**config.mk**
```make
export PLATFORM = asap7
export DESIGN_NAME = pipe_ctrl_stage
export DESIGN_NICKNAME = d
export VERILOG_FILES = /design/src/rtl/pipe_ctrl_stage.sv
export SDC_FILE = /design/constraint.sdc
export NUM_CORES = 1
export LEC_CHECK = 0
export BUFFER_PORTS_ARGS = -buffer_cell BUFx2_ASAP7_75t_R
export CORE_UTILIZATION = 50
export CORNER = BC
export DETAILED_ROUTE_END_ITERATION = 10
export HOLD_SLACK_MARGIN = 15.0
export PLACE_DENSITY_LB_ADDON = 0.1
export SLEW_MARGIN = 10
export SYNTH_ARGS = -nofsm -noshare
export SYNTH_HDL_FRONTEND = slang
export SYNTH_SLANG_ARGS = --single-unit
```
**constraint.sdc**
```tcl
# times in ps, capacitances in fF
create_clock -name clk -period 263 [get_ports clk]
set_clock_uncertainty 15 [all_clocks]
set_input_delay 52.6 -clock clk [delete_from_list [all_inputs] [get_ports clk]]
set_output_delay 52.6 -clock clk [all_outputs]
set_load 0.5 [all_outputs]
```
**src/rtl/pipe_ctrl_stage.sv**
```systemverilog
`default_nettype none
// ============================================================================
// Module      : pipe_ctrl_stage
// Description : Registered decode/control stage between IF/ID and EX.
//               Decodes the RV32 opcode into the control bundle and registers
//               it behind a valid/ready handshake. It also inserts a single
//               bubble on a load-use hazard, handles flush, flags illegal
//               opcodes, and holds off issue while an M-extension op
//               occupies EX.
// Revision    : 1.0 - initial release
// ============================================================================
module pipe_ctrl_stage #(
    parameter int REG_ADDR_W  = 5,
    parameter int ENABLE_M    = 1,
    parameter int MUL_LATENCY = 3
) (
    input  logic                  clk,
    input  logic                  rst_n,
    input  logic                  in_valid,
    output logic                  in_ready,
    input  logic [31:0]           instr,
    input  logic                  flush,
    input  logic                  ex_mem_read,
    input  logic [REG_ADDR_W-1:0] ex_rd,
    output logic                  out_valid,
    input  logic                  out_ready,
    output logic                  can_branch,
    output logic                  mem_read,
    output logic                  mem_to_reg,
    output logic                  mem_write,
    output logic                  alu_src,
    output logic                  reg_write,
    output logic                  should_jump,
    output logic [1:0]            alu_op,
    output logic                  is_mop,
    output logic                  illegal,
    output logic [REG_ADDR_W-1:0] rs1,
    output logic [REG_ADDR_W-1:0] rs2,
    output logic [REG_ADDR_W-1:0] rd
);

    // RV32 major opcodes
    localparam logic [6:0] c_OP_BRANCH  = 7'b1100011;
    localparam logic [6:0] c_OP_LOAD    = 7'b0000011;
    localparam logic [6:0] c_OP_STORE   = 7'b0100011;
    localparam logic [6:0] c_OP_JAL     = 7'b1101111;
    localparam logic [6:0] c_OP_JALR    = 7'b1100111;
    localparam logic [6:0] c_OP_ARITH_I = 7'b0010011;
    localparam logic [6:0] c_OP_ARITH_R = 7'b0110011;
    localparam logic [6:0] c_OP_AUIPC   = 7'b0010111;
    localparam logic [6:0] c_OP_LUI     = 7'b0110111;
    localparam logic [6:0] c_FUNCT7_M   = 7'b0000001;

    // Issue state machine
    localparam logic [0:0] c_ST_RUN   = 1'b0;
    localparam logic [0:0] c_ST_MWAIT = 1'b1;

    // Hold counter sized for MUL_LATENCY-1 (at least one bit)
    localparam bit              c_HAS_WAIT = (MUL_LATENCY > 1);
    localparam int              c_CNT_W    = (MUL_LATENCY > 1) ? $clog2(MUL_LATENCY) : 1;
    localparam logic [c_CNT_W-1:0] c_CNT_INIT = c_CNT_W'(MUL_LATENCY - 1);
    localparam logic [c_CNT_W-1:0] c_CNT_ONE  = c_CNT_W'(1);

    // Bundle bit positions: {br, mr, m2r, mw, src, rw, jmp, aluop[1:0], mop, ill}
    localparam int c_BIT_MOP = 1;

    logic [6:0]            w_opcode;
    logic [6:0]            w_funct7;
    logic [REG_ADDR_W-1:0] w_rs1;
    logic [REG_ADDR_W-1:0] w_rs2;
    logic [REG_ADDR_W-1:0] w_rd;
    logic [10:0]           w_dec;
    logic                  w_use_rs1;
    logic                  w_use_rs2;
    logic                  w_hazard;
    logic                  w_upd;
    logic                  w_accept;
    logic                  w_bubble;
    logic                  w_mop_leave;
    logic                  w_unused_funct3;

    logic [0:0]            r_state;
    logic [c_CNT_W-1:0]    r_cnt;
    logic                  r_out_valid;
    logic [10:0]           r_bundle;
    logic                  r_bubble_sent;
    logic [REG_ADDR_W-1:0] r_rs1;
    logic [REG_ADDR_W-1:0] r_rs2;
    logic [REG_ADDR_W-1:0] r_rd;

    assign w_opcode        = instr[6:0];
    assign w_funct7        = instr[31:25];
    assign w_rd            = REG_ADDR_W'(instr[11:7]);
    assign w_rs1           = REG_ADDR_W'(instr[19:15]);
    assign w_rs2           = REG_ADDR_W'(instr[24:20]);
    assign w_unused_funct3 = ^instr[14:12];

    // Opcode decode into the control bundle plus operand-use flags
    always_comb begin
        w_dec     = '0;
        w_use_rs1 = 1'b1;
        w_use_rs2 = 1'b0;
        case (w_opcode)
            c_OP_BRANCH: begin
                w_dec     = 11'b1000000_01_00;
                w_use_rs2 = 1'b1;
            end
            c_OP_LOAD:    w_dec = 11'b0110110_00_00;
            c_OP_STORE: begin
                w_dec     = 11'b0001100_00_00;
                w_use_rs2 = 1'b1;
            end
            c_OP_JAL: begin
                w_dec     = 11'b0000111_00_00;
                w_use_rs1 = 1'b0;
            end
            c_OP_JALR:    w_dec = 11'b0000111_00_00;
            c_OP_ARITH_I: w_dec = 11'b0000110_11_00;
            c_OP_ARITH_R: begin
                w_dec            = 11'b0000010_10_00;
                w_dec[c_BIT_MOP] = (ENABLE_M != 0) && (w_funct7 == c_FUNCT7_M);
                w_use_rs2        = 1'b1;
            end
            c_OP_AUIPC, c_OP_LUI: begin
                w_dec     = 11'b0000110_00_00;
                w_use_rs1 = 1'b0;
            end
            default:      w_dec = 11'b0000000_00_01;
        endcase
    end

    // Load-use hazard against the load currently in EX (x0 never hazards)
    assign w_hazard = ex_mem_read && (ex_rd != '0) &&
                      ((w_use_rs1 && (ex_rd == w_rs1)) || (w_use_rs2 && (ex_rd == w_rs2)));

    assign w_upd       = !r_out_valid || out_ready;
    assign in_ready    = (r_state == c_ST_RUN) && !w_hazard && w_upd;
    assign w_accept    = in_valid && in_ready && !flush;
    // Only one bubble per hazard episode; the held instr waits upstream after that
    assign w_bubble    = in_valid && w_hazard && (r_state == c_ST_RUN) && !r_bubble_sent;
    assign w_mop_leave = r_out_valid && out_ready && r_bundle[c_BIT_MOP];

    // Output register: decoded bundle, bubble, or empty; flush kills regardless of stall
    always_ff @(posedge clk or negedge rst_n) begin
        if (!rst_n) begin
            r_out_valid   <= 1'b0;
            r_bundle      <= '0;
            r_bubble_sent <= 1'b0;
            r_rs1         <= '0;
            r_rs2         <= '0;
            r_rd          <= '0;
        end else if (flush) begin
            r_out_valid   <= 1'b0;
            r_bubble_sent <= 1'b0;
        end else if (w_upd) begin
            if (w_accept) begin
                r_out_valid   <= 1'b1;
                r_bundle      <= w_dec;
                r_bubble_sent <= 1'b0;
                r_rs1         <= w_rs1;
                r_rs2         <= w_rs2;
                r_rd          <= w_rd;
            end else if (w_bubble) begin
                r_out_valid   <= 1'b1;
                r_bundle      <= '0;
                r_bubble_sent <= 1'b1;
            end else begin
                r_out_valid   <= 1'b0;
                r_bubble_sent <= r_bubble_sent && in_valid && w_hazard;
            end
        end
    end

    // Issue FSM: hold off new issue while an M-op occupies EX
    always_ff @(posedge clk or negedge rst_n) begin
        if (!rst_n) begin
            r_state <= c_ST_RUN;
            r_cnt   <= '0;
        end else if (flush) begin
            r_state <= c_ST_RUN;
            r_cnt   <= '0;
        end else if (c_HAS_WAIT && w_mop_leave) begin
            r_state <= c_ST_MWAIT;
            r_cnt   <= c_CNT_INIT;
        end else if (r_state == c_ST_MWAIT) begin
            if (r_cnt == c_CNT_ONE) begin
                r_state <= c_ST_RUN;
                r_cnt   <= '0;
            end else begin
                r_cnt <= r_cnt - c_CNT_ONE;
            end
        end
    end

    assign out_valid   = r_out_valid;
    assign can_branch  = r_bundle[10];
    assign mem_read    = r_bundle[9];
    assign mem_to_reg  = r_bundle[8];
    assign mem_write   = r_bundle[7];
    assign alu_src     = r_bundle[6];
    assign reg_write   = r_bundle[5];
    assign should_jump = r_bundle[4];
    assign alu_op      = r_bundle[3:2];
    assign is_mop      = r_bundle[1];
    assign illegal     = r_bundle[0];
    assign rs1         = r_rs1;
    assign rs2         = r_rs2;
    assign rd          = r_rd;

endmodule
`default_nettype wire

```
==> Flow_metrics.wiki, run 1 <==
{| class="wikitable"
! Metric !! Value
|-
| Placer's final routability congestion estimate || 0.5128
|-
| Yosys top cell by area || DFFASRHQNx1
|-
| Total gr overflow || 0
|-
| Reported leakage power || 17.12 nW
|-
| Resized Gates After CTS || 0
|-
| Routed WL per cell || 1.491 um
|-
| DPL Wire Length || 395.6 um
|-
| Pin count of the biggest net entering global routing || 31
|-
| Master cell of the clock root buffer || BUFx2
|-
| Power density normalized to cell area || 11,830 mW/mm^2
|-
| Via count of the routed design || 1,957
|-
| Post-synth cell types || 35
|-
| Number of hold-slack violations in the final timing report || 0
|-
| M3 routed WL || 241 um
|-
| M4 wire length || 53 um
|-
| Sequential element share of the synthesized area || 46.82%
|-
| HP Class || primary input to flip-flop
|-
| Outcome || finished clean
|-
| Multi-input logic area || 10.95 um^2
|-
| Share of synthesized registers carrying an async set or reset || 100.0%
|-
| Skew-Pair Late Insertion Delay || 37 ps
|-
| Area contributors post-synth || DFFASRHQNx1, INVx1, AND2x2, XOR2x2, AO32x1
|-
| Effective utilization at floorplan || 52.06%
|-
| Clock Sink Count || 30
|-
| Final-report setup violation count || 0
|-
| CTS clk-pin slew, worst paths || 22 ps
|-
| Wire length of the first global-routing pass || 800 um
|-
| Placed cell area || 32.00 um^2
|-
| Netlist area before placement || 24.29 um^2
|-
| H-tree levels || 2
|-
| Worst slack, placed || 1.264 ps
|-
| Detail Route Antenna Nets || 0
|-
| Top flip-flop cell by instance count after synthesis || DFFASRHQNx1
|-
| Post-layout instance count excluding filler cells || 330
|-
| Worst slew margin relative to its limit || 69.04%
|-
| Number of input and output port buffers inserted || 67
|-
| Critical path start-end classification || primary input to output port
|-
| IO Count || 71
|-
| Clock tree from TritonCTS || done
|-
| Router iterations before antenna repair || 4
|-
| Design Power || 0.3934 mW
|-
| Die area || 80.44 um^2
|-
| Total wirelength of the detailed-routed design || 492 um
|-
| Finished Core Util || 71.25%
|-
| Worst Path Arrival || 191 ps
|-
| DRC violation count after routing || 0
|-
| Critical path startpoint category || primary input
|-
| Number of storage elements in the synthesis netlist || 30
|-
| Sequential cell area in the final layout || 11.37 um^2
|-
| Net count reported at finish || 322
|-
| Number of DRC violations after detailed-routing iteration 0 || 24
|-
| Final number of max-transition violations || 0
|-
| Crit. End Element || output port
|-
| TritonCTS Buffers || 5
|-
| Yosys warning count || 1
|-
| Total global-route track usage || 7.933%
|-
| Proportion of netlist area held by the largest area contributor || 46.82%
|-
| Design area || 33.24 um^2
|-
| Floorplan die height || 8.969 um
|-
| Ratio of cells with drive above 1 in the final layout || 47.86%
|-
| Clock period minus final worst setup slack || 258.9 ps
|-
| Final period utilization || 98.44%
|-
| Area of the placeable core || 46.66 um^2
|-
| Cells after DPL || 317
|-
| Maximum fanout along the worst path || 5
|-
| Gate count of the mapped netlist || 170
|-
| Slew at the pin closest to its max-slew limit || 99.07 ps
|-
| Synthesized area per cell || 0.1429 um^2
|-
| Horizontal die dimension || 8.969 um
|-
| Tightest hold margin || 19.06 ps
|-
| Via density || 5.930
|-
| Setup repair after global routing missed its margin || no
|-
| Maximum capacitance violations || 0
|-
| Total negative slack || 0 ps
|-
| Maximum buffer depth of the clock tree || 2
|-
| Number of inserted filler cells in the final layout || 280
|-
| Layout overhead on the synthesized area || 36.86%
|-
| Timing-limited maximum frequency || 3863 MHz
|-
| Crit path setup slack, layout || 4.112 ps
|-
| Peak VDD IR || 2.652 mV
|-
| Vias in the first global route || 1,985
|-
| Worst EP required || 195 ps
|-
| Number of antenna diodes || 0
|-
| Post-route M2 wirelength || 157 um
|-
| Standard-cell rows || 25
|}
-- layout by cell type, fill, tap and decap left out, types with 3 or more instances in the layout --
cell	count
AO32x1	9
BUFx2	76
OR2x2	4
BUFx3	6
AND2x2	15
AOI21x1	3
OR4x1	4
AND3x1	4
NAND2x1	5
OA21x2	3
TIEHIx1	30
XOR2x2	7
INVx1	35
DFFASRHQNx1	30
OR3x1	4
XNOR2x2	3
AO21x1	10
AO21x2	8
-- repair_timing --
action,CTS,global route
hold endpoints to repair,7,0
setup endpoints to repair,0,1
hold buffers,3,0
setup buffers,0,2
-- sequential cells by signal, indices dropped and copies added, names as in the netlist --
| register | count |
|---|---|
| r_cnt | 2 |
| rd | 5 |
| r_bundle | 10 |
| out_valid | 1 |
| r_state | 1 |
| rs1 | 5 |
| rs2 | 5 |
| r_bubble_sent | 1 |
-- cells in the mapped netlist (2+ instances only) --
cell	n
INVx1	35
DFFASRHQNx1	30
AND2x2	15
AO21x1	10
AO32x1	9
AO21x2	8
XOR2x2	7
NAND2x1	5
AND3x1	4
OR2x2	4
OR3x1	4
OR4x1	4
AOI21x1	3
OA21x2	3
XNOR2x2	3
AND3x2	2
BUFx3	2
NOR2x1	2
OAI22x1	2
OR5x1	2
XOR2x1	2
-- where the power goes --
part | leakage (nW) | internal, mW | total [mW] | switching, mW
registers | 3.25 | 0.144 | 0.149 | 0.00552
logic | 13.2 | 0.0625 | 0.114 | 0.0514
clock network | 0.641 | 0.0728 | 0.130 | 0.0576
-- cells by family after synthesis --
| logic type | Yosys count | synth area share (%) |
|---|---|---|
| other | 1 | 0.1801 |
| flip-flops | 30 | 46.82 |
| AO/OA/AOI/OAI | 40 | 17.95 |
| buffers and inverters | 39 | 7.923 |
| AND/OR/NAND/NOR | 48 | 19.09 |
| XOR/XNOR | 12 | 8.043 |
-- layer usage --
| metal | part of all wire [%] | vias to the layer above | track usage, % |
|---|---|---|---|
| M7 | 0 | - | 0 |
| M6 | 0 | 0 | 0 |
| M5 | 7.9 | 2 | 3.956 |
| M4 | 11 | 49 | 3.882 |
| M3 | 49 | 127 | 16.38 |
| M2 | 32 | 1028 | 14.69 |
| M1 | - | 751 | - |
-- critical path: stages --
cell	delay [ps]
BUFx2	15
XOR2x1	18
OR4x1	26
OR5x1	35
AND2x4	19
AND3x1	12
BUFx2	13
-- final cells by class --
type	instances	area share [%]
Multi-Input combinational cell	100	32.94
Tie cell	30	3.947
Tap cell	50	4.386
Timing Repair Buffer	77	17.37
Sequential cell	30	34.21
Inverter	35	4.605
Clock buffer	8	2.544
-- path summary, 6_finish.rpt --
check	endpoint	depth (start not counted)	startpoint	slack, ps
worst min-delay path	r_cnt[1]	3	flush	19
max in group asynchronous	rs1[3]	2	rst_n	184
min in group asynchronous	r_bundle[9]	2	rst_n	22
worst max-delay path	in_ready	7	ex_rd[3]	4
worst max register to register	r_bundle[7]	5	out_valid	44
worst min register to register	r_bundle[1]	1	r_bundle[1]	27
(Power assumes the default switching activity.)
==> inputs of run 2 (changes only) <==
--- a/config.mk
+++ b/config.mk
@@ -6,7 +6,7 @@
 export NUM_CORES = 1
 export LEC_CHECK = 0
 export BUFFER_PORTS_ARGS = -buffer_cell BUFx2_ASAP7_75t_R
-export CORE_UTILIZATION = 50
+export CORE_UTILIZATION = 45
 export CORNER = BC
 export DETAILED_ROUTE_END_ITERATION = 10
 export HOLD_SLACK_MARGIN = 15.0
==> run 2 against run 1 <==
First-iteration DRC count is 8.3% higher. Flip-flop and latch count stayed put. Clock-buffer cell count is 2 lower. Worst hold slack worse by 1.2 ps. Critical endpoint unchanged. Largest power group unchanged.
==> Flow_metrics.wiki, run 2 (synthesis gave the netlist of run 1 again) <==
{| class="wikitable"
! Metric !! Value
|-
| Outcome || finished clean (unchanged)
|-
| Sequential cell area in the final layout || 11.37 um^2 (unchanged)
|-
| Timing-limited maximum frequency || 3899 MHz (was 3863 MHz)
|-
| Net count reported at finish || 321 (was 322)
|-
| Total negative slack || 0 ps (unchanged)
|-
| Skew-Pair Late Insertion Delay || 38 ps (was 37 ps)
|-
| Worst Path Arrival || 189 ps (was 191 ps)
|-
| Area of the placeable core || 51.18 um^2 (was 46.66 um^2)
|-
| Crit path setup slack, layout || 6.492 ps (was 4.112 ps)
|-
| Placer's final routability congestion estimate || 0.5325 (was 0.5128)
|-
| Family with the most delay on the worst path || simple AND/OR/NAND/NOR gates (unchanged)
|-
| DPL Wire Length || 392.7 um (was 395.6 um)
|-
| Peak VDD IR || 2.415 mV (was 2.652 mV)
|-
| Design area || 33.07 um^2 (was 33.24 um^2)
|-
| Worst slew margin relative to its limit || 68.94% (was 69.04%)
|-
| Maximum buffer depth of the clock tree || 2 (unchanged)
|-
| Reported leakage power || 16.82 nW (was 17.12 nW)
|-
| Layout overhead on the synthesized area || 36.14% (was 36.86%)
|-
| Clock Sink Count || 30 (unchanged)
|-
| Die area || 87.35 um^2 (was 80.44 um^2)
|-
| Tightest hold margin || 17.90 ps (was 19.06 ps)
|-
| Placed cell area || 32.06 um^2 (was 32.00 um^2)
|-
| Clock tree from TritonCTS || done (unchanged)
|-
| Multi-input logic area || 10.95 um^2 (unchanged)
|-
| Detail Route Antenna Nets || 0 (unchanged)
|-
| IO Count || 71 (unchanged)
|-
| HP Class || primary input to flip-flop (unchanged)
|-
| Worst slack, placed || 1.580 ps (was 1.264 ps)
|-
| Critical path startpoint category || primary input (unchanged)
|-
| Worst EP required || 195 ps (about the same)
|-
| Slowest cell delay on critical path || 35 ps (about the same)
|-
| Vias in the first global route || 1,887 (was 1,985)
|-
| Total wirelength of the detailed-routed design || 494 um (was 492 um)
|-
| Clock period minus final worst setup slack || 256.5 ps (was 258.9 ps)
|-
| Wire length of the first global-routing pass || 831 um (was 800 um)
|-
| Floorplan die height || 9.346 um (was 8.969 um)
|-
| Router iterations before antenna repair || 4 (unchanged)
|-
| Crit. End Element || output port (unchanged)
|-
| Cells after DPL || 319 (was 317)
|-
| Proportion of total power due to net switching || 31.87% (was 29.11%)
|-
| Setup repair after global routing missed its margin || no (unchanged)
|-
| Master cell of the clock root buffer || BUFx2 (unchanged)
|-
| Ratio of cells with drive above 1 in the final layout || 47.67% (was 47.86%)
|-
| Final number of max-transition violations || 0 (unchanged)
|-
| TritonCTS Buffers || 5 (unchanged)
|-
| Number of DRC violations after detailed-routing iteration 0 || 26 (was 24)
|-
| Crit-path slowest cell || OR5x1 (unchanged)
|-
| Total global-route track usage || 7.460% (was 7.933%)
|-
| Effective utilization at floorplan || 47.46% (was 52.06%)
|-
| Via count of the routed design || 1,883 (was 1,957)
|-
| Internal power summed over all cells || 0.2525 mW (was 0.2789 mW)
|-
| Cell type with the highest occurrence count on the critical path || BUFx2 (unchanged)
|-
| CTS clk-pin slew, worst paths || 23 ps (was 22 ps)
|-
| Number of hold-slack violations in the final timing report || 0 (unchanged)
|-
| Post-layout instance count excluding filler cells || 331 (was 330)
|-
| Number of antenna diodes || 0 (unchanged)
|-
| Routed WL per cell || 1.492 um (was 1.491 um)
|-
| Final-report setup violation count || 0 (unchanged)
|-
| Pin count of the biggest net entering global routing || 31 (unchanged)
|-
| H-tree levels || 2 (unchanged)
|-
| Maximum capacitance violations || 0 (unchanged)
|-
| Slew at the pin closest to its max-slew limit || 99.40 ps (was 99.07 ps)
|-
| Number of flip-flops in the largest register || 10 (unchanged)
|-
| Combinational share of power || 30.5% (was 29.0%)
|-
| Reg with most FFs || r_bundle (unchanged)
|-
| Critical path start-end classification || primary input to output port (unchanged)
|-
| Number of inserted filler cells in the final layout || 304 (was 280)
|-
| Power spent charging and discharging nets || 0.1181 mW (was 0.1145 mW)
|-
| Maximum fanout along the worst path || 3 (was 5)
|-
| DRC violation count after routing || 0 (unchanged)
|-
| Crit path cell chain || BUFx2 > XOR2x2 > OR4x1 > OR5x1 > AND2x4 > AND3x1 > BUFx2 (was BUFx2 > XOR2x1 > OR4x1 > OR5x1 > AND2x4 > AND3x1 > BUFx2)
|-
| Commonest non-fill, non-tap cell in the layout || BUFx2 (unchanged)
|-
| Horizontal die dimension || 9.346 um (was 8.969 um)
|-
| Total gr overflow || 0 (unchanged)
|-
| Power density normalized to cell area || 11,210 mW/mm^2 (was 11,830 mW/mm^2)
|-
| Register-to-register setup slack || 48 ps (was 44 ps)
|-
| Number of input and output port buffers inserted || 67 (unchanged)
|-
| Commonest cells after routing, fill and taps aside || BUFx2, INVx1, DFFASRHQNx1, TIEHIx1, AND2x2 (unchanged)
|-
| Via density || 5.689 (was 5.930)
|-
| Fraction of power consumed by sequential logic || 40.2% (was 37.9%)
|-
| Standard-cell rows || 26 (was 25)
|-
| WP buf/inv || 2 (unchanged)
|-
| Final period utilization || 97.53% (was 98.44%)
|-
| Relative contribution of the clock network to total power || 29.2% (was 33.2%)
|}
run 2: cell count changes in the layout (fill, tap and decap cells not counted), sizes merged:
cell	delta
INV	+2
BUF	-3
run 2: power groups by stage:
stage               Combinational [mW]  Clock [mW]  Sequential (mW)
floorplan                       0.0650           0            0.152
global placement                 0.112           0            0.153
detailed placement               0.113           0            0.153
CTS                              0.114       0.110            0.149
global route                     0.119       0.116            0.150
finish                           0.113       0.108            0.149
run 2: path summary, 6_finish.rpt:
kind | from | to | depth (start not counted)
setup / recovery | ex_rd[4] | in_ready | 7
hold reg to reg | r_bundle[1] | r_bundle[1] | 1
max in group asynchronous | rst_n | rs1[4] | 2
setup reg to reg | out_valid | r_bundle[7] | 5
hold / removal | flush | r_state | 3
min in group asynchronous | rst_n | r_bundle[10] | 2
run 2: tightest hold or removal path, stage by stage:
cell and delay, ps:
BUFx2 10, BUFx2 15, AOI21x1 6
run 2: through the flow:
| stage | util, % | power [mW] |
|---|---|---|
| global placement | 62.65 | 0.2652 |
| global route | 64.62 | 0.3853 |
| finish | 64.62 | 0.3707 |
| detailed placement | 62.65 | 0.2657 |
| floorplan | - | 0.2174 |
| CTS | 64.42 | 0.3730 |
run 2: cell type report:
class | instances | area share (%)
Clock inverter | 2 | 0.4409
Clock buffer | 6 | 1.631
Tap cell | 52 | 4.586
Sequential cell | 30 | 34.39
Inverter | 35 | 4.630
Multi-Input combinational cell | 100 | 33.11
Tie cell | 30 | 3.968
Timing Repair Buffer | 76 | 17.24
run 2: repair_timing:
item                                   4_1_cts  5_1_grt
setup buffers                                0        1
hold buffers                                 3        0
setup endpoints to repair                    0        1
resized for setup                            0        1
endpoints found under the hold margin        7        0
run 2: metal layers:
layer / track usage, % / routed length, um / up-vias
M2: 16.10 / 189 / 985
M5: 3.475 / 29 / 0
M3: 12.96 / 208 / 112
M1: - / - / 749
M6: 0 / 0 / 0
M4: 4.548 / 66 / 37
M7: 0 / 0 / -
==> inputs of run 3 (changes only) <==
==> constraint.sdc (replaced) <==
# times in ps, capacitances in fF
create_clock -name clk -period 263 [get_ports clk]
set_clock_uncertainty 15 [all_clocks]
set_input_delay 26.3 -clock clk [delete_from_list [all_inputs] [get_ports clk]]
set_output_delay 26.3 -clock clk [all_outputs]
set_load 0.5 [all_outputs]
==> run 3 against run 2 <==
Total power is 10% higher. Sequential power hardly changed. Critical path type is now flip-flop to flip-flop. Highest routed layer unchanged. Combinational power is 14% higher. Worst setup slack better by 17 ps. Worst hold slack better by 0.77 ps. Final cell count is 16% higher. Global-route usage is 0.70 points higher. Die area stayed put. Flip-flop and latch count stayed put.
==> Flow_metrics.wiki, run 3 (synthesis gave the netlist of run 1 again) <==
{| class="wikitable"
! Metric !! Value
|-
| WHS Path Cells || 4 (was 3)
|-
| Routed WL per cell || 1.420 um (was 1.492 um)
|-
| Power density normalized to cell area || 11,110 mW/mm^2 (was 11,210 mW/mm^2)
|-
| Post-route M2 wirelength || 202 um (was 189 um)
|-
| Total gr overflow || 0 (unchanged)
|-
| Total global-route track usage || 8.160% (was 7.460%)
|-
| Number of hold buffers added after CTS || 61 (was 3)
|-
| Clock tree from TritonCTS || done (unchanged)
|-
| Critical path start-end classification || flip-flop to flip-flop (was primary input to output port)
|-
| CTS clk-pin slew, worst paths || 22 ps (was 23 ps)
|-
| Setup repair after global routing missed its margin || no (unchanged)
|-
| Critical path startpoint category || flip-flop (was primary input)
|-
| HP Class || primary input to flip-flop (unchanged)
|-
| Ratio of cells with drive above 1 in the final layout || 55.89% (was 47.67%)
|-
| H-tree levels || 2 (unchanged)
|-
| Resized Gates After CTS || 0 (unchanged)
|-
| Placer's final routability congestion estimate || 0.5433 (was 0.5325)
|-
| Wire length of the first global-routing pass || 922 um (was 831 um)
|-
| Clock period minus final worst setup slack || 239.6 ps (was 256.5 ps)
|-
| Pin count of the biggest net entering global routing || 31 (unchanged)
|-
| Design Power || 0.4096 mW (was 0.3707 mW)
|-
| Register-to-register setup slack || 23 ps (was 48 ps)
|-
| Total wirelength of the detailed-routed design || 544 um (was 494 um)
|-
| Finished Core Util || 72.02% (was 64.62%)
|-
| Number of post-CTS setup repair buffers || 0 (unchanged)
|-
| Via density || 5.530 (was 5.689)
|-
| Maximum fanout along the worst path || 21 (was 3)
|-
| Number of flip-flops in the largest register || 10 (unchanged)
|-
| Total negative slack || 0 ps (unchanged)
|-
| DPL Wire Length || 390.9 um (was 392.7 um)
|-
| Crit. End Element || flip-flop (was output port)
|-
| Layout overhead on the synthesized area || 51.74% (was 36.14%)
|-
| M4 wire length || 61 um (was 66 um)
|-
| Outcome || finished clean (unchanged)
|-
| Number of DRC violations after detailed-routing iteration 0 || 20 (was 26)
|-
| Slew at the pin closest to its max-slew limit || 98.09 ps (was 99.40 ps)
|-
| Worst r2r path cells || 6 (was 5)
|-
| Net count reported at finish || 373 (was 321)
|-
| Worst slew margin relative to its limit || 69.35% (was 68.94%)
|-
| Maximum buffer depth of the clock tree || 2 (unchanged)
|-
| M3 routed WL || 249 um (was 208 um)
|-
| Router iterations before antenna repair || 4 (unchanged)
|-
| IO Count || 71 (unchanged)
|-
| Worst Path Arrival || 248 ps (was 189 ps)
|-
| Commonest cells after routing, fill and taps aside || BUFx2, INVx1, DFFASRHQNx1, TIEHIx1, AND2x2 (unchanged)
|-
| Final-report setup violation count || 0 (unchanged)
|-
| Worst EP required || 272 ps (was 195 ps)
|-
| Maximum capacitance violations || 0 (unchanged)
|-
| Effective utilization at floorplan || 47.46% (unchanged)
|-
| Timing-limited maximum frequency || 4173 MHz (was 3899 MHz)
|-
| Horizontal die dimension || 9.346 um (unchanged)
|-
| Master cell of the clock root buffer || BUFx2 (unchanged)
|-
| Worst slack, placed || 32.58 ps (was 1.580 ps)
|-
| Crit path setup slack, layout || 23.36 ps (was 6.492 ps)
|-
| Reported leakage power || 19.05 nW (was 16.82 nW)
|-
| Vias in the first global route || 2,175 (was 1,887)
|-
| Peak VDD IR || 3.547 mV (was 2.415 mV)
|-
| Detail Route Antenna Nets || 0 (unchanged)
|-
| Via count of the routed design || 2,118 (was 1,883)
|-
| Number of antenna diodes || 0 (unchanged)
|-
| Standard-cell rows || 26 (unchanged)
|-
| Commonest non-fill, non-tap cell in the layout || BUFx2 (unchanged)
|-
| Reg with most FFs || r_bundle (unchanged)
|-
| Number of input and output port buffers inserted || 67 (unchanged)
|-
| DRC violation count after routing || 0 (unchanged)
|-
| Die area || 87.35 um^2 (unchanged)
|-
| TritonCTS Buffers || 5 (unchanged)
|-
| Floorplan die height || 9.346 um (unchanged)
|-
| Clock Sink Count || 30 (unchanged)
|-
| Number of hold-slack violations in the final timing report || 0 (unchanged)
|-
| Skew-Pair Late Insertion Delay || 37 ps (was 38 ps)
|-
| Area of the placeable core || 51.18 um^2 (unchanged)
|-
| Final number of max-transition violations || 0 (unchanged)
|-
| Final period utilization || 91.12% (was 97.53%)
|}
run 3: changes by cell type in the layout (fill, tap and decap cells not counted):
cell    previous run  this run
INVx3              2         0
BUFx2             74       134
BUFx3              6         0
BUFx6f             1         0
BUFx12             0         1
run 3: power breakdown:
part | switching (mW) | total (mW) | leakage (nW) | internal [mW]
Sequential | 0.00572 | 0.149 | 3.25 | 0.144
Combinational | 0.0552 | 0.129 | 15.2 | 0.0736
Clock | 0.0587 | 0.132 | 0.641 | 0.0728
Total | 0.120 | 0.410 | 19.0 | 0.290
run 3: per-layer routing:
layer | part of all wire (%) | global-route usage [%] | up-vias
M6 | 0 | 0 | 0
M3 | 46 | 15.84 | 135
M7 | 0 | 0 | -
M2 | 37 | 16.76 | 1097
M1 | - | - | 853
M4 | 11 | 4.360 | 33
M5 | 5.7 | 3.133 | 0
run 3: worst paths after layout:
check	endpoint	startpoint
worst max-delay path	rd[3]	out_valid
worst min-delay path	r_bundle[2]	instr[4]
worst max register to register	rd[3]	out_valid
worst min register to register	r_bubble_sent	r_bubble_sent
max in group asynchronous	rs2[4]	rst_n
min in group asynchronous	r_bundle[4]	rst_n
run 3: cell type report:
cell class / count / area [um^2]
Fill cell: 289 / 14.32
Sequential cell: 30 / 11.37
Multi-Input combinational cell: 100 / 10.95
Timing Repair Buffer: 128 / 9.331
Inverter: 35 / 1.531
Tap cell: 52 / 1.516
Tie cell: 30 / 1.312
Clock buffer: 8 / 0.8456
run 3: critical path, stage by stage (launching register included):
cell and delay (ps):
DFFASRHQNx1 52, OR2x2 22, AND4x2 38, AND3x2 45
OR2x2 22, OA21x2 15, BUFx2 12
run 3: stage by stage:
step | hold slack, ps | cell area (um^2) | cells
finish | 18.67 | 36.86 | 383
floorplan | -5.604 | 25.56 | 199
global route | 17.77 | 36.86 | 383
CTS | 16.07 | 36.86 | 383
global placement | 23.01 | 31.57 | 314
detailed placement | 23.29 | 31.57 | 314
